This design was run with modified .lib files in place of the original ASAP7 PDK's. Gate delays, capacitances and power were changed (see the excerpt below), so these are not the results of the original ASAP7. The PDK's .lef, .gds and wire RC files are unchanged.

**src/rtl/pressurize.sv**
```systemverilog
// Airlock chamber refill controller: vented chamber is refilled on request while doors stay
// sealed; pressurized rises PRESS_CYCLES edges after the accepting edge.
module pressurize #(
    parameter int unsigned PRESS_CYCLES = 6,
    parameter int unsigned CNT_W        = 4
) (
    input  logic clk,
    input  logic rst,
    input  logic pressurizeCtrl,
    input  logic evacuated,
    input  logic doorSealed,
    output logic pressurized,
    output logic pressurizing,
    output logic evacClr,
    output logic fault
);

    typedef enum logic [1:0] {
        StPressurized,
        StVented,
        StFilling,
        StFault
    } state_e;

    // Loaded on the accepting edge, so expiry (counter==0) is seen PRESS_CYCLES-1 edges later.
    localparam logic [CNT_W-1:0] Reload = CNT_W'(PRESS_CYCLES - 1);

    state_e           state_q, state_d;
    logic [CNT_W-1:0] cnt_q, cnt_d;
    logic             clr_q, clr_d;

    always_ff @(posedge clk or posedge rst) begin
        if (rst) begin
            state_q <= StPressurized;
            cnt_q   <= '0;
            clr_q   <= 1'b0;
        end else begin
            state_q <= state_d;
            cnt_q   <= cnt_d;
            clr_q   <= clr_d;
        end
    end

    always_comb begin
        state_d = state_q;
        cnt_d   = cnt_q;
        clr_d   = 1'b0;
        case (state_q)
            StPressurized: begin
                if (evacuated) state_d = StVented;
            end
            StVented, StFault: begin
                if (pressurizeCtrl && doorSealed) begin
                    state_d = StFilling;
                    cnt_d   = Reload;
                end
            end
            StFilling: begin
                // An unsealed door wins over counter expiry on the same edge.
                if (!doorSealed) begin
                    state_d = StFault;
                    cnt_d   = '0;
                end else if (cnt_q == '0) begin
                    state_d = StPressurized;
                    clr_d   = 1'b1;
                end else begin
                    cnt_d = cnt_q - CNT_W'(1);
                end
            end
            default: begin
                state_d = StPressurized;
                cnt_d   = '0;
            end
        endcase
    end

    assign pressurized  = (state_q == StPressurized);
    assign pressurizing = (state_q == StFilling);
    assign fault        = (state_q == StFault);
    assign evacClr      = clr_q;

endmodule

```
**config.mk**
```make
export PLATFORM = asap7
export DESIGN_NAME = pressurize
export DESIGN_NICKNAME = d
export VERILOG_FILES = /design/src/rtl/pressurize.sv
export SDC_FILE = /design/constraint.sdc
export NUM_CORES = 1
export LEC_CHECK = 0
export BUFFER_PORTS_ARGS = -buffer_cell BUFx2_ASAP7_75t_R
export CAP_MARGIN = 20
export CORE_AREA = 1 1 5.1 5.3
export CORNER = TC
export CTS_CLUSTER_DIAMETER = 8
export CTS_CLUSTER_SIZE = 20
export DETAILED_ROUTE_END_ITERATION = 8
export DIE_AREA = 0 0 6.1 6.3
export SLEW_MARGIN = 20
export SYNTH_ARGS = -nofsm -noshare
export SYNTH_HDL_FRONTEND = slang
export SYNTH_SLANG_ARGS = --single-unit
export TC_NLDM_LIB_FILES = /design/modified/asap7sc7p5t_AO_RVT_TT_nldm_211120.lib /design/modified/asap7sc7p5t_INVBUF_RVT_TT_nldm_220122.lib /design/modified/asap7sc7p5t_OA_RVT_TT_nldm_211120.lib /design/modified/asap7sc7p5t_SIMPLE_RVT_TT_nldm_211120.lib /design/modified/asap7sc7p5t_SEQ_RVT_TT_nldm_220123.lib
export TNS_END_PERCENT = 10
```
**constraint.sdc**
```tcl
# times in ps, capacitances in fF
create_clock -name clk -period 709 [get_ports clk]
set_clock_uncertainty 5 [all_clocks]
set_input_delay 35.45 -clock clk [delete_from_list [all_inputs] [get_ports clk]]
set_output_delay 35.45 -clock clk [all_outputs]
set_load 0.5 [all_outputs]
```
**asap7_excerpts/config.mk**
```make
# From asap7/config.mk (excerpt)
# The design's config.mk overrides what is set with ?=.
export DONT_USE_CELLS          = *x1p*_ASAP7* *xp*_ASAP7*
export DONT_USE_CELLS          += SDF* ICG*
export PLACE_DENSITY ?= 0.60
export MIN_ROUTING_LAYER       ?= M2
export MIN_CLK_ROUTING_LAYER   ?= M4
export MAX_ROUTING_LAYER       ?= M7
```
**asap7_excerpts/tech.lef**
```lef
# From asap7/lef/asap7_tech_1x_201209.lef (excerpt)
LAYER M2
  TYPE ROUTING ;
  DIRECTION HORIZONTAL ;
  WIDTH 0.018 ;
  PITCH 0.045 0.036 ;
END M2
LAYER M3
  TYPE ROUTING ;
  DIRECTION VERTICAL ;
  PITCH 0.036 ;
  WIDTH 0.018 ;
END M3
LAYER M4
  TYPE ROUTING ;
  DIRECTION HORIZONTAL ;
  PITCH 0.048 ;
  WIDTH 0.024 ;
END M4
LAYER M5
  TYPE ROUTING ;
  DIRECTION VERTICAL ;
  PITCH 0.048 ;
  WIDTH 0.024 ;
END M5
LAYER M6
  TYPE ROUTING ;
  DIRECTION HORIZONTAL ;
  PITCH 0.064 ;
  WIDTH 0.032 ;
END M6
LAYER M7
  TYPE ROUTING ;
  DIRECTION VERTICAL ;
  PITCH 0.064 ;
  WIDTH 0.032 ;
  TYPE ROUTING ;
  DIRECTION VERTICAL ;
END M7
# From asap7/lef/asap7sc7p5t_28_R_1x_220121a.lef (excerpt)
SITE asap7sc7p5t
  CLASS CORE ;
  SIZE 0.054 BY 0.270 ;
END asap7sc7p5t
```
**asap7_excerpts/setRC.tcl**
```tcl
# From asap7/setRC.tcl (excerpt)
# Resistance in kohm and capacitance in fF, per um of wire. Final timing uses extracted values instead.
set_layer_rc -layer M2 -resistance 4.62311E-02 -capacitance 1.84542E-01
set_layer_rc -layer M3 -resistance 3.63251E-02 -capacitance 1.53955E-01
set_layer_rc -layer M4 -resistance 2.03083E-02 -capacitance 1.89434E-01
set_layer_rc -layer M5 -resistance 1.93005E-02 -capacitance 1.71593E-01
set_layer_rc -layer M6 -resistance 1.18619E-02 -capacitance 1.76146E-01
set_layer_rc -layer M7 -resistance 1.25311E-02 -capacitance 1.47030E-01
set_wire_rc -signal -resistance 3.23151E-02 -capacitance 1.73323E-01
set_wire_rc -clock -resistance 5.13971E-02 -capacitance 1.44549E-01
```
**asap7_excerpts/modified/cells.lib**
```liberty
/* modified .lib (not the original values) */
/* Excerpt of the modified library that the flow read. Cells: for some kinds of gate, the type with
   the most total area after synthesis (run 1). It also covers part of the worst setup path after
   layout (run 1). Delay tables are given for some arcs of that path, cut to the rows and columns
   near its slews and loads. Further tables are examples, with their first few index points only.
   All files have the units and conditions of the first. Everything else is left out. */
/* /design/modified/asap7sc7p5t_AO_RVT_TT_nldm_211120.lib (modified) */
library (asap7sc7p5t_AO_RVT_TT_nldm_211120) {
  delay_model : table_lookup;
  capacitive_load_unit (1,ff);
  leakage_power_unit : "1pW";
  time_unit : "1ps";
  voltage_unit : "1V";
  input_threshold_pct_fall : 50;
  input_threshold_pct_rise : 50;
  nom_voltage : 0.7;
  output_threshold_pct_fall : 50;
  output_threshold_pct_rise : 50;
  slew_lower_threshold_pct_fall : 10;
  slew_lower_threshold_pct_rise : 10;
  slew_upper_threshold_pct_fall : 90;
  slew_upper_threshold_pct_rise : 90;
  lu_table_template (delay_template_7x7_x1) {
    variable_1 : input_net_transition;
    variable_2 : total_output_net_capacitance;
  }
  power_lut_template (power_template_7x7_x1) {
    variable_1 : input_transition_time;
    variable_2 : total_output_net_capacitance;
  }
  cell (AO21x1_ASAP7_75t_R) {
    area : 0.08748;
    leakage_power () {
      value : 141.96;
    }
    pin (Y) {
      direction : output;
      function : "(A1 * A2) + (B)";
      timing () {
        related_pin : "A1";
        timing_sense : positive_unate;
        timing_type : combinational;
        cell_rise (delay_template_7x7_x1) {
          index_1 ("5, 10, 20");
          index_2 ("0.72, 1.44");
          values ( \
            "21.0356, 25.1644", \
            "22.4334, 26.5601", \
            "25.0009, 29.132" \
          );
        }
      }
      internal_power () {
        related_pin : "B";
        when : "(!A1 * !A2)";
        rise_power (power_template_7x7_x1) {
          index_1 ("5, 10");
          index_2 ("0.72, 1.44, 2.88");
          values ( \
            "0.174855, 0.181868, 0.18761", \
            "0.167658, 0.174275, 0.180228" \
          );
        }
      }
    }
    pin (A1) {
      direction : input;
      capacitance : 0.45594;
      rise_capacitance : 0.45594;
      fall_capacitance : 0.448933;
    }
    pin (A2) {
      direction : input;
      capacitance : 0.467416;
      rise_capacitance : 0.467416;
      fall_capacitance : 0.46708;
    }
    pin (B) {
      direction : input;
      capacitance : 0.468004;
      rise_capacitance : 0.462898;
      fall_capacitance : 0.468004;
    }
  }
}
/* /design/modified/asap7sc7p5t_INVBUF_RVT_TT_nldm_220122.lib (modified) */
library (asap7sc7p5t_INVBUF_RVT_TT_nldm_211120) {
  lu_table_template (delay_template_7x7_x1) {
    variable_1 : input_net_transition;
    variable_2 : total_output_net_capacitance;
  }
  power_lut_template (power_template_7x7_x1) {
    variable_1 : input_transition_time;
    variable_2 : total_output_net_capacitance;
  }
  cell (BUFx2_ASAP7_75t_R) {
    area : 0.0729;
    pin (Y) {
      direction : output;
      function : "A";
      timing () {
        related_pin : "A";
        timing_sense : positive_unate;
        timing_type : combinational;
        cell_fall (delay_template_7x7_x1) {
          index_1 ("20, 40, 80");
          index_2 ("1.44, 2.88");
          values ( \
            "41.2333, 46.397", \
            "52.3693, 57.8194", \
            "67.7305, 73.6023" \
          );
        }
      }
    }
    pin (A) {
      direction : input;
      capacitance : 0.550307;
      rise_capacitance : 0.550307;
      fall_capacitance : 0.550257;
    }
  }
  cell (BUFx6f_ASAP7_75t_R) {
    area : 0.1458;
    leakage_power () {
      value : 323.325;
    }
    pin (Y) {
      direction : output;
      function : "A";
    }
    pin (A) {
      direction : input;
      capacitance : 1.23896;
      rise_capacitance : 1.23774;
      fall_capacitance : 1.23896;
    }
  }
  cell (INVx1_ASAP7_75t_R) {
    area : 0.04374;
    leakage_power () {
      value : 43.9966;
    }
    pin (Y) {
      direction : output;
      function : "!A";
      timing () {
        related_pin : "A";
        timing_sense : negative_unate;
        timing_type : combinational;
        cell_fall (delay_template_7x7_x1) {
          index_1 ("80, 160, 320");
          index_2 ("0.72, 1.44");
          values ( \
            "20.1347, 27.5128", \
            "26.1215, 36.2371", \
            "33.1846, 46.9787" \
          );
        }
      }
      internal_power () {
        related_pin : "A";
        rise_power (power_template_7x7_x1) {
          index_1 ("5, 10");
          index_2 ("0.72, 1.44, 2.88");
          values ( \
            "0.213974, 0.219572, 0.223355", \
            "0.204577, 0.209859, 0.211476" \
          );
        }
      }
    }
    pin (A) {
      direction : input;
      capacitance : 0.458747;
      rise_capacitance : 0.458747;
      fall_capacitance : 0.458539;
    }
  }
}
/* /design/modified/asap7sc7p5t_OA_RVT_TT_nldm_211120.lib (modified) */
library (asap7sc7p5t_OA_RVT_TT_nldm_211120) {
  lu_table_template (delay_template_7x7_x1) {
    variable_1 : input_net_transition;
    variable_2 : total_output_net_capacitance;
  }
  cell (OAI21x1_ASAP7_75t_R) {
    area : 0.11664;
    leakage_power () {
      value : 128.878;
    }
    pin (Y) {
      direction : output;
      function : "(!A1 * !A2) + (!B)";
      timing () {
        related_pin : "A1";
        timing_sense : negative_unate;
        timing_type : combinational;
        cell_rise (delay_template_7x7_x1) {
          index_1 ("5, 10");
          index_2 ("0.72, 1.44");
          values ( \
            "10.9515, 13.9723", \
            "12.5595, 15.6106" \
          );
        }
      }
    }
    pin (A1) {
      direction : input;
      capacitance : 1.20139;
      rise_capacitance : 1.20139;
      fall_capacitance : 1.18481;
    }
    pin (A2) {
      direction : input;
      capacitance : 1.0287;
      rise_capacitance : 1.0287;
      fall_capacitance : 1.02862;
    }
    pin (B) {
      direction : input;
      capacitance : 1.35075;
      rise_capacitance : 1.34843;
      fall_capacitance : 1.35075;
    }
  }
}
/* /design/modified/asap7sc7p5t_SIMPLE_RVT_TT_nldm_211120.lib (modified) */
library (asap7sc7p5t_SIMPLE_RVT_TT_nldm_211120) {
  lu_table_template (delay_template_7x7_x1) {
    variable_1 : input_net_transition;
    variable_2 : total_output_net_capacitance;
  }
  cell (AND3x1_ASAP7_75t_R) {
    area : 0.08748;
    leakage_power () {
      value : 77.5852;
    }
    pin (Y) {
      direction : output;
      function : "(A * B * C)";
      timing () {
        related_pin : "A";
        timing_sense : positive_unate;
        timing_type : combinational;
        cell_rise (delay_template_7x7_x1) {
          index_1 ("5, 10, 20");
          index_2 ("0.72, 1.44, 2.88");
          values ( \
            "35.0451, 41.097, 51.4467", \
            "37.1184, 43.2459, 53.4768", \
            "41.7042, 47.6555, 57.9872" \
          );
        }
      }
    }
    pin (A) {
      direction : input;
      capacitance : 0.560267;
      rise_capacitance : 0.559647;
      fall_capacitance : 0.560267;
    }
    pin (B) {
      direction : input;
      capacitance : 0.525364;
      rise_capacitance : 0.525364;
      fall_capacitance : 0.514046;
    }
    pin (C) {
      direction : input;
      capacitance : 0.524675;
      rise_capacitance : 0.524675;
      fall_capacitance : 0.512313;
    }
  }
  cell (NAND2x1_ASAP7_75t_R) {
    area : 0.08748;
    leakage_power () {
      value : 103.096;
    }
    pin (Y) {
      direction : output;
      function : "(!A) + (!B)";
      timing () {
        related_pin : "B";
        timing_sense : negative_unate;
        timing_type : combinational;
        cell_rise (delay_template_7x7_x1) {
          index_1 ("80, 160, 320");
          index_2 ("1.44, 2.88, 5.76");
          values ( \
            "46.3517, 61.4359, 84.3826", \
            "63.86, 84.5938, 116.45", \
            "89.0429, 117.817, 161.01" \
          );
        }
      }
    }
    pin (A) {
      direction : input;
      capacitance : 0.792146;
      rise_capacitance : 0.792146;
      fall_capacitance : 0.763177;
    }
    pin (B) {
      direction : input;
      capacitance : 0.792265;
      rise_capacitance : 0.791074;
      fall_capacitance : 0.792265;
    }
  }
  cell (NOR2x1_ASAP7_75t_R) {
    area : 0.08748;
    leakage_power () {
      value : 96.0135;
    }
    pin (Y) {
      direction : output;
      function : "(!A * !B)";
      timing () {
        related_pin : "A";
        timing_sense : negative_unate;
        timing_type : combinational;
        cell_rise (delay_template_7x7_x1) {
          index_1 ("5, 10");
          index_2 ("0.72, 1.44, 2.88");
          values ( \
            "16.903, 22.0127, 32.079", \
            "19.6414, 24.7915, 34.9101" \
          );
        }
      }
    }
    pin (A) {
      direction : input;
      capacitance : 0.771047;
      rise_capacitance : 0.742082;
      fall_capacitance : 0.771047;
    }
    pin (B) {
      direction : input;
      capacitance : 0.783229;
      rise_capacitance : 0.783229;
      fall_capacitance : 0.781327;
    }
  }
  cell (OR2x2_ASAP7_75t_R) {
    area : 0.08748;
    leakage_power () {
      value : 117.145;
    }
    pin (Y) {
      direction : output;
      function : "(A) + (B)";
      timing () {
        related_pin : "A";
        timing_sense : positive_unate;
        timing_type : combinational;
        cell_rise (delay_template_7x7_x1) {
          index_1 ("5, 10");
          index_2 ("1.44, 2.88, 5.76");
          values ( \
            "19.9984, 23.645, 30.1682", \
            "21.9053, 25.569, 32.0953" \
          );
        }
      }
    }
    pin (A) {
      direction : input;
      capacitance : 0.415508;
      rise_capacitance : 0.406276;
      fall_capacitance : 0.415508;
    }
    pin (B) {
      direction : input;
      capacitance : 0.427026;
      rise_capacitance : 0.427026;
      fall_capacitance : 0.426038;
    }
  }
  cell (TIEHIx1_ASAP7_75t_R) {
    area : 0.04374;
    leakage_power () {
      value : 0.754076;
    }
    pin (H) {
      direction : output;
      function : "1";
    }
  }
}
/* /design/modified/asap7sc7p5t_SEQ_RVT_TT_nldm_220123.lib (modified) */
library (asap7sc7p5t_SEQ_RVT_TT_nldm_220123) {
  lu_table_template (delay_template_7x7) {
    variable_1 : input_net_transition;
    variable_2 : total_output_net_capacitance;
  }
  power_lut_template (passive_power_template_7x1) {
    variable_1 : input_transition_time;
  }
  cell (DFFASRHQNx1_ASAP7_75t_R) {
    area : 0.37908;
    leakage_power () {
      value : 242.386;
    }
    pin (QN) {
      direction : output;
      function : "IQN";
      timing () {
        related_pin : "CLK";
        timing_sense : non_unate;
        timing_type : rising_edge;
        cell_fall (delay_template_7x7) {
          index_1 ("20, 40");
          index_2 ("5.76, 11.52");
          values ( \
            "122.605, 153.523", \
            "130.715, 161.656" \
          );
        }
      }
    }
    pin (CLK) {
      direction : input;
      capacitance : 0.342545;
      rise_capacitance : 0.342545;
      fall_capacitance : 0.341211;
      internal_power () {
        when : "(!D * !RESETN * !SETN * !QN)";
        rise_power (passive_power_template_7x1) {
          index_1 ("5, 10");
          values ( \
            "0.275024, 0.272031" \
          );
        }
      }
    }
    pin (D) {
      direction : input;
      capacitance : 0.415642;
      rise_capacitance : 0.415642;
      fall_capacitance : 0.413479;
    }
    pin (RESETN) {
      direction : input;
      capacitance : 0.547445;
      rise_capacitance : 0.547445;
      fall_capacitance : 0.54562;
    }
    pin (SETN) {
      direction : input;
      capacitance : 0.798793;
      rise_capacitance : 0.797158;
      fall_capacitance : 0.798793;
    }
    ff (IQN,IQNN) {
      clear : "!SETN";
      clocked_on : "CLK";
      next_state : "!D";
      preset : "!RESETN";
    }
  }
}
```
Results with the modified .lib:
### Cells and area after synthesis (run 1), for the excerpt's cell types

Cells by type
* DFFASRHQNx1: number 7, area of all instances 2.654 sq um
* INVx1: number 9, area of all instances 0.394 sq um
* AO21x1: number 4, area of all instances 0.350 sq um
* NAND2x1: number 4, area of all instances 0.350 sq um
* OAI21x1: number 3, area of all instances 0.350 sq um
* AND3x1: number 3, area of all instances 0.262 sq um
* BUFx6f: number 1, area of all instances 0.146 sq um
* NOR2x1: number 1, area of all instances 0.087 sq um
* OR2x2: number 1, area of all instances 0.087 sq um
* TIEHIx1: number 1, area of all instances 0.044 sq um
* other types (11): number 12, area of all instances 1.429 sq um
* total: number 46, area of all instances 6.153 sq um

### Slew, load and delay along the final worst setup path (run 1)

Loads are pin plus wire capacitance. Wire resistance can move a delay away from a plain table lookup.

* kind: register -> output
* launch clock arrival: 66.6 ps

Arc by arc
* DFFASRHQNx1: timing arc CLK->QN, edge in and out rise->fall, input wire delay 0.0 ps, slew at the input 22.8 ps, load 8.96 fF, cell delay 139.6 ps, output arrival 206.2 ps
* NAND2x1: timing arc B->Y, edge in and out fall->rise, input wire delay 2.3 ps, slew at the input 116.7 ps, load 3.35 fF, cell delay 76.3 ps, output arrival 284.7 ps
* INVx1: timing arc A->Y, edge in and out rise->fall, input wire delay 0.4 ps, slew at the input 88.3 ps, load 0.61 fF, cell delay 19.6 ps, output arrival 304.8 ps
* BUFx2: timing arc A->Y, edge in and out fall->fall, input wire delay 0.0 ps, slew at the input 23.4 ps, load 0.66 fF, cell delay 40.3 ps, output arrival 345.1 ps

* arrival: 345.1 ps
* required time: 668.5 ps
* slack: 323.4 ps

Results with the modified .lib:
==> run_results.csv, run 1 <==
group,metric,value,unit
clock_network,cts_made_buffers,3,
synth,synth.most_common_cell,"INVx1",
floorplanning,dieArea,38.4,sq um
synth,ys_ff_latch,7,
run_status,outcome,"completed",
min_path,hp-class,"in2reg",
global_routing,grt_max_degree,11,
final_layout,fin_area,8.14,sq um
setup_path,critPathCaptureType,"primary output",
drt,routed_wl,101,um
drt,ant_nets,0,
synth,syn-cell-area,6.15,sq um
timing,hold_slack,16.8,ps
drt,drt-pass1-iter-count,2,
floorplanning,start_util,37.5,%
timing,tightest_slew,136,ps
clock_network,clock_latency,67,ps
pwr,swShare,34.5,%
final_layout,num_antenna_cells,0,
placement,pre_cts_slack,403,ps
pwr,seqPwrFrac,39.5,%
final_layout,fin_util,49.6,%
placement,gp_congestion,0.478,
synth,ys_top_cells_by_area,"DFFASRHQNx1 (43%), INVx1 (6.4%), AO21x1 (5.7%), NAND2x1 (5.7%), OAI21x1 (5.7%)",
timing,fin_crit_sh,54.4,%
final_layout,num-fill-cells,106,
placement,placed_cell_area,7.73,sq um
clock_network,cts_tree,"done",
setup_path,setup.worst_path.start,"state_q[0]",
final_layout,syn_to_final_growth,32.2,%
timing,slew_headroom,57.6,%
timing,period_needed,386,ps
pwr,p_per_area,7660,nW/um^2
setup_path,worstPathRequired,669,ps
setup_path,worstSetupEndpoint,"pressurizing",
global_routing,grt_overflow,0,
clock_network,postCtsHoldBufs,2,
clock_network,cts_resized,0,
placement,place_inst,89,
setup_path,critical_path_class,"reg2out",
floorplanning,io_pins,9,
run,drv_cap,0,
floorplanning,core,16.4,sq um
synth,synthArstFlopShare,100,%
synth,synth.top_cells.by_count,"INVx1 (9), DFFASRHQNx1 (7), AO21x1 (4), NAND2x1 (4)",
drt,drc_errors,0,
setup_path,worst-path-max-fanout,10,
synth,ys_seq_area_share,43.1,%
synth,synthDominantCellAreaShare,43.1,%
setup_path,reg2reg_depth,3,
pwr,ir_worst_vdd,1.43,mV
timing,fin_tns_setup,0,ps
pwr,leakagePower,4.51,nW
global_routing,grt_pass1_wl,178,um
global_routing,grt_usage,3.82,%
timing,hold_violations,0,
floorplanning,num_rows,15,
global_routing,grt_pass1_vias,421,
pwr,p_comb_share,47.3,%
synth,synth_warnings,1,
drt,wl_m4,10,um
pwr,report.power.total,62.4,uW
clock_network,clkTransAtPathRegs,23,ps
clock_network,h-tree-depth,1,
clock_network,clk_path_buf_depth,2,
pwr,p_int,40.8,uW
drt,routedWlPerCell,1.06,um
drt,vias_per_cell,4.60,
setup_path,r2r_slack,404,ps
pwr,p_clk_share,13.2,%
timing,slew_viol_final,0,
drt,dr_wl_m3,40,um
clock_network,post-cts-setup-buffers,0,
synth,synth.distinct_cells,21,
placement,dpl.hpwl,78.4,um
synth,synth.avg_cell_area,0.134,sq um
floorplanning,die_x,6.10,um
drt,drtIter0Drc,11,
clock_network,cts_root_buffer,"BUFx2",
clock_network,clock-sinks,7,
setup_path,r2r-end,"cnt_q[3]",
timing,setup_ws,323,ps
final_layout,final_layout_size_suffix_gt1_share,32.3,%
final_layout,nNetsFinal,71,
synth,synth_flop_cell,"DFFASRHQNx1",
setup_path,r2r-start,"state_q[0]",
synth,yosysTopAreaCell,"DFFASRHQNx1",
placement,port_buffers,8,
final_layout,layout.cells.non_filler,95,
setup_path,critPathLaunchType,"register",
drt,num_vias,437,
synth,synth_cells,46,
setup_path,critical_path_arrival,345,ps
drt,wl_m2,45,um
timing,fmax,2590,MHz
timing,rsz0062_at_grt,"no",
floorplanning,die_h,6.30,um
timing,finalSetupViolCount,0,
pwr,p_switching,21.5,uW
critical path: stages (launching register included):
cell and delay (ps):
DFFASRHQNx1 140, NAND2x1 76, INVx1 20, BUFx2 40
power by group through the flow:
stage               sequential, mW  combinational, mW  clock [mW]
floorplan                   0.0222             0.0283           0
global placement            0.0249             0.0293           0
detailed placement          0.0250             0.0293           0
CTS                         0.0246             0.0296     0.00836
global route                0.0252             0.0310     0.00883
finish                      0.0246             0.0295     0.00822
flip-flops by register name, summed over array words and instances, names as in the netlist:
| name | flops |
|---|---|
| cnt_q | 4 |
| evacClr | 1 |
| state_q | 2 |
metal layers:
layer / vias up / part of all wire (%) / GRT usage, %
M7: - / 0 / 0
M6: 0 / 0 / 0
M5: 0 / 4.0 / 3.16
M4: 4 / 9.9 / 1.49
M3: 23 / 40 / 5.78
M2: 228 / 45 / 8.79
M1: 182 / - / -
cells by family (layout without fill, tap and decap cells):
| group | count (synthesis) | count (layout) | share of synthesized area (%) |
|---|---|---|---|
| compound gates | 14 | 14 | 25.1 |
| buf+inv | 10 | 23 | 8.77 |
| flops | 7 | 7 | 43.1 |
| other cells | 1 | 7 | 0.711 |
| simple gates | 14 | 14 | 22.3 |
layout make-up:
type	instances	area, sq um	area share [%]
clock buffers	3	0.219	2.69
clock inverters	1	0.0437	0.538
inverters	9	0.394	4.84
multi-input cells	28	2.92	35.8
flip-flops and latches	7	2.65	32.6
well taps	30	0.875	10.8
tie cells	7	0.306	3.76
repair buffers	10	0.729	8.96
cell usage in the layout, fill, tap and decap left out, types with 2 or more instances in the layout:
cell,Yosys,routed
BUFx2,0,13
INVx1,9,10
DFFASRHQNx1,7,7
TIEHIx1,1,7
AO21x1,4,4
NAND2x1,4,4
OAI21x1,3,3
AND3x1,3,3
AND2x2,2,2
how the worst min path moves through the flow:
stage                     cells after the start          to       start  slack, ps
final                                         3  state_q[1]  doorSealed         17
after global routing                          3  state_q[1]  doorSealed         17
after CTS                                     3  state_q[1]  doorSealed         16
after detailed placement                      2  state_q[0]         rst         45
after global placement                        2  state_q[0]         rst         46
after floorplan                               1    cnt_q[0]         rst         11
Power figures use the tool's default switching activity.
==> run 2, diff against run 1 <==
Clock period 709 ps to 330 ps, I/O delays scaled along.
Results with the modified .lib:
==> run 2 against run 1 <==
Compared with the run above:
- the flow now finishes with violations (hold timing)
- non-clock buffer count increased by 5
- clock power increased by 110%
- die area unchanged
- critical path type is now reg2reg
- largest cell class unchanged
- highest routed layer unchanged
==> run_results.csv, run 2 (synthesis results as in run 1) <==
group,metric,value,unit
setup_path,critical_path_class,"reg2reg",
clock_network,cts_made_buffers,3,
timing,rsz0062_at_grt,"no",
placement,place_inst,90,
final_layout,final_layout_size_suffix_gt1_share,38.6,%
timing,fin_tns_setup,0,ps
final_layout,final_cell_mix,"BUFx2 (15), INVx1 (10), DFFASRHQNx1 (7), TIEHIx1 (7), AO21x1 (4)",
final_layout,syn_to_final_growth,39.8,%
drt,drtIter0Drc,0,
pwr,leakagePower,4.96,nW
global_routing,grt_overflow,0,
clock_network,clock-sinks,7,
placement,dpl.hpwl,77.8,um
clock_network,cts_root_buffer,"BUFx2",
clock_network,clk_path_buf_depth,2,
final_layout,num-fill-cells,84,
timing,fin_crit_sh,96.2,%
drt,drc_errors,0,
setup_path,reg2reg_depth,4,
placement,port_buffers,8,
final_layout,num_antenna_cells,0,
min_path,min_path_cells,3,
timing,hold_slack,-0.366,ps
global_routing,grt_pass1_wl,181,um
timing,hold_violations,1,
final_layout,regMostFlops,"cnt_q",
setup_path,r2r-end,"cnt_q[2]",
timing,tightest_slew,89.7,ps
timing,period_needed,317,ps
clock_network,clkTransAtPathRegs,23,ps
setup_path,worst-path-max-fanout,6,
drt,drt-pass1-iter-count,1,
timing,finalSetupViolCount,0,
floorplanning,die_h,6.30,um
setup_path,r2r_slack,13,ps
final_layout,nNetsFinal,76,
placement,pre_cts_slack,29.2,ps
setup_path,worstPathRequired,373,ps
global_routing,grt_usage,3.82,%
min_path,hold_end,"state_q[0]",
pwr,ir_worst_vdd,3.00,mV
global_routing,grt_pass1_vias,460,
global_routing,grt_max_degree,8,
placement,gp_congestion,0.476,
drt,dr_wl_m3,43,um
drt,ant_nets,0,
setup_path,r2r-start,"state_q[0]",
drt,num_vias,467,
floorplanning,die_x,6.10,um
timing,setup_ws,12.5,ps
run_status,outcome,"finished, violations left",
run,drv_cap,0,
setup_path,setup.worst_path.start,"state_q[0]",
run_status,violations,"hold timing",
placement,placed_cell_area,7.81,sq um
final_layout,layout.cells.non_filler,100,
floorplanning,start_util,37.5,%
pwr,p_per_area,16700,nW/um^2
min_path,hp-class,"in2reg",
clock_network,cts_tree,"done",
final_layout,layout_commonest_cell,"BUFx2",
drt,wl_m4,12,um
drt,routed_wl,101,um
clock_network,h-tree-depth,1,
floorplanning,core,16.4,sq um
timing,slew_viol_final,0,
min_path,min_from,"pressurizeCtrl",
floorplanning,num_rows,15,
final_layout,fin_area,8.60,sq um
setup_path,critPathCaptureType,"register",
setup_path,critPathLaunchType,"register",
drt,vias_per_cell,4.67,
drt,routedWlPerCell,1.01,um
floorplanning,io_pins,9,
drt,wl_m2,40,um
clock_network,clock_latency,68,ps
final_layout,largest_reg_flops,4,
setup_path,critical_path_arrival,360,ps
timing,slew_headroom,72.0,%
timing,fmax,3150,MHz
floorplanning,dieArea,38.4,sq um
==> run 2: layout make-up <==
type                       instances  area (sq um)  share of cell area (%)
sequential                         7          2.65                    30.8
tap                               30         0.875                    10.2
multi-input combinational         28          2.97                    34.6
clock inverter                     1        0.0437                   0.508
clock buffer                       3         0.219                    2.54
tie                                7         0.306                    3.56
timing repair buffer              15          1.14                    13.2
inverter                           9         0.394                    4.58
==> run 2: worst max path at each step <==
stage / endpoint / slack (ps) / cells after the start
after floorplan: cnt_q[2] / 49 / 4
after global placement: cnt_q[3] / 35 / 3
after detailed placement: cnt_q[3] / 29 / 3
after CTS: cnt_q[2] / 7 / 4
after global routing: cnt_q[2] / 4 / 4
final: cnt_q[2] / 13 / 4
==> run 2: power breakdown <==
part | internal (mW) | switching [mW]
logic | 0.0494 | 0.0285
clock network | 0.00957 | 0.00793
registers | 0.0355 | 0.0128
==> run 2: through the flow <==
stage / util (%) / power [mW]
6_report: 52.4 / 0.144
5_1_grt: 52.4 / 0.149
4_1_cts: 51.9 / 0.142
3_5_place_dp: 47.6 / 0.119
3_3_place_gp: 47.6 / 0.119
2_1_floorplan: - / 0.108
==> run 2: layer usage <==
| layer | global-route usage, % | share of wire, % | vias up |
|---|---|---|---|
| M1 | - | - | 192 |
| M5 | 2.83 | 4.0 | 0 |
| M7 | 0 | 0 | - |
| M4 | 2.87 | 12 | 4 |
| M2 | 7.76 | 40 | 250 |
| M6 | 0 | 0 | 0 |
| M3 | 5.86 | 43 | 21 |
==> run 2: critical path, cell delays in order, from the launching register on <==
cell         delay (ps)
DFFASRHQNx1         119
BUFx3                67
AND3x1               49
AO32x1               35
AO21x2               22
==> run 2: timing repair <==
action                                  CTS  global route
hold endpoints to repair                  8             0
gates resized for setup                   1             0
endpoints found under the setup margin    2             1
setup buffers                             1             1
hold buffers                              4             0
==> run 3, diff against run 2 <==
Settings changed: ABC_CLOCK_PERIOD_IN_PS set to 330, REMOVE_ABC_BUFFERS set to 1.
Results with the modified .lib:
==> run 3 against run 2 <==
Compared with the run above:
- the flow now finishes without violations
- via count is 5.4% lower
- register-to-register slack is essentially flat
- critical path depth unchanged
- sequential share of layout area is 0.26 points lower
- worst setup slack got worse by 1.1 ps
- fmax decreased by 0.35%
- clock power fell by 2%
- non-clock buffer count is 1 higher
- combinational power about the same
- die area did not move
- largest cell class unchanged
- highest routed layer unchanged
==> run_results.csv, run 3 (synthesis results as in run 1) <==
group,metric,value,unit
global_routing,grt_max_degree,8,
timing,setup_ws,11.4,ps
final_layout,layout.cells.non_filler,101,
drt,dr_wl_m3,43,um
placement,gp_congestion,0.487,
pwr,leakagePower,5.01,nW
floorplanning,io_pins,9,
global_routing,grt_overflow,0,
timing,fin_crit_sh,96.6,%
placement,pre_cts_slack,31.5,ps
floorplanning,start_util,37.5,%
setup_path,worst-path-max-fanout,7,
min_path,hp-class,"in2reg",
global_routing,grt_pass1_wl,183,um
pwr,p_per_area,16500,nW/um^2
global_routing,grt_pass1_vias,453,
floorplanning,die_h,6.30,um
setup_path,critical_path_class,"reg2reg",
clock_network,clock_latency,66,ps
run_status,outcome,"completed",
clock_network,cts_tree,"done",
final_layout,nNetsFinal,77,
final_layout,regMostFlops,"cnt_q",
clock_network,clock-sinks,7,
setup_path,critical_path_arrival,360,ps
drt,routed_wl,101,um
clock_network,h-tree-depth,1,
timing,fin_tns_setup,0,ps
timing,period_needed,319,ps
setup_path,worst_path_max_delay_cell,"DFFASRHQNx1",
setup_path,worstPathRequired,371,ps
drt,routedWlPerCell,1.00,um
floorplanning,dieArea,38.4,sq um
final_layout,num-fill-cells,93,
timing,rsz0062_at_grt,"no",
drt,drc_errors,0,
placement,place_inst,90,
placement,dpl.hpwl,76.6,um
timing,fmax,3140,MHz
setup_path,slowest_delay,122,ps
drt,ant_nets,0,
drt,drtIter0Drc,7,
timing,slew_viol_final,0,
floorplanning,core,16.4,sq um
timing,finalSetupViolCount,0,
drt,wl_m4,12,um
setup_path,crit_cells,4,
min_path,min_path_cells,5,
pwr,ir_worst_vdd,3.46,mV
floorplanning,num_rows,15,
setup_path,crit_buf_inv,1,
final_layout,layout_commonest_cell,"BUFx2",
timing,slew_headroom,70.8,%
final_layout,final_cell_mix,"BUFx2 (16), INVx1 (10), DFFASRHQNx1 (7), TIEHIx1 (7), AO21x1 (4)",
final_layout,syn_to_final_growth,41.0,%
setup_path,critPathCaptureType,"register",
setup_path,critPathLaunchType,"register",
clock_network,clk_path_buf_depth,2,
final_layout,largest_reg_flops,4,
final_layout,num_antenna_cells,0,
timing,hold_violations,0,
clock_network,cts_made_buffers,3,
drt,vias_per_cell,4.38,
run,drv_cap,0,
timing,tightest_slew,93.6,ps
clock_network,cts_root_buffer,"BUFx2",
placement,port_buffers,8,
final_layout,final_layout_size_suffix_gt1_share,39.4,%
floorplanning,die_x,6.10,um
drt,wl_m2,41,um
global_routing,grt_usage,4.05,%
clock_network,clkTransAtPathRegs,22,ps
setup_path,path_cells,"BUFx3, AND3x1, AO32x1, AO21x2",
setup_path,reg2reg_depth,4,
drt,num_vias,442,
drt,drt-pass1-iter-count,4,
setup_path,critPathTopFamily,"flip-flops",
## run 3: worst register-to-register path, delay by kind of cell (launching register included)
kind	cells	stage delay, ps
buffers and inverters	1	68
AND/OR/NAND/NOR	1	50
flip-flops	1	122
AO/OA/AOI/OAI	2	54
## run 3: area by class of cell
class / count / area, sq um / share of cell area (%)
Clock inverter: 1 / 0.0437 / 0.504
Inverter: 9 / 0.394 / 4.54
Clock buffer: 3 / 0.219 / 2.52
Multi-Input combinational cell: 28 / 2.97 / 34.3
Timing Repair Buffer: 16 / 1.21 / 13.9
Sequential cell: 7 / 2.65 / 30.6
Tap cell: 30 / 0.875 / 10.1
Tie cell: 7 / 0.306 / 3.53
## run 3: repair_timing
action,4_1_cts,5_1_grt
hold endpoints to repair,9,0
hold buffers,5,0
setup buffers,1,1
gates resized for setup,1,0
pin swaps,1,2
endpoints found under the setup margin,2,2
## run 3: path summary, 6_finish.rpt
| check | from | endpoint | slack (ps) |
|---|---|---|---|
| max | state_q[0] | cnt_q[2] | 11 |
| min | evacuated | state_q[0] | 9 |
| max reg2reg | state_q[0] | cnt_q[2] | 11 |
| min reg2reg | cnt_q[3] | cnt_q[3] | 79 |
| max in group asynchronous | rst | cnt_q[0] | 282 |
| min in group asynchronous | rst | evacClr | 12 |
## run 3: metrics by stage
stage	hold slack, ps	cell area, sq um	utilization [%]	total power, mW
finish	9.04	8.68	52.9	0.143
global route	6.26	8.68	52.9	0.150
CTS	7.47	8.59	52.4	0.142
detailed placement	26.1	7.81	47.6	0.119
global placement	25.9	7.81	47.6	0.119
floorplan	-7.70	6.27	-	0.105
## run 3: where the power goes
part	internal, mW	switching [mW]
clock	0.00956	0.00757
sequential	0.0356	0.0130
combinational	0.0496	0.0281
total	0.0947	0.0486
## run 3: metal layers
metal | up-vias | track usage, % | part of all wire (%)
M6 | 0 | 0 | 0
M7 | - | 0 | 0
M1 | 194 | - | -
M2 | 223 | 8.26 | 41
M4 | 3 | 2.64 | 12
M5 | 0 | 3.26 | 4.0
M3 | 22 | 6.27 | 43
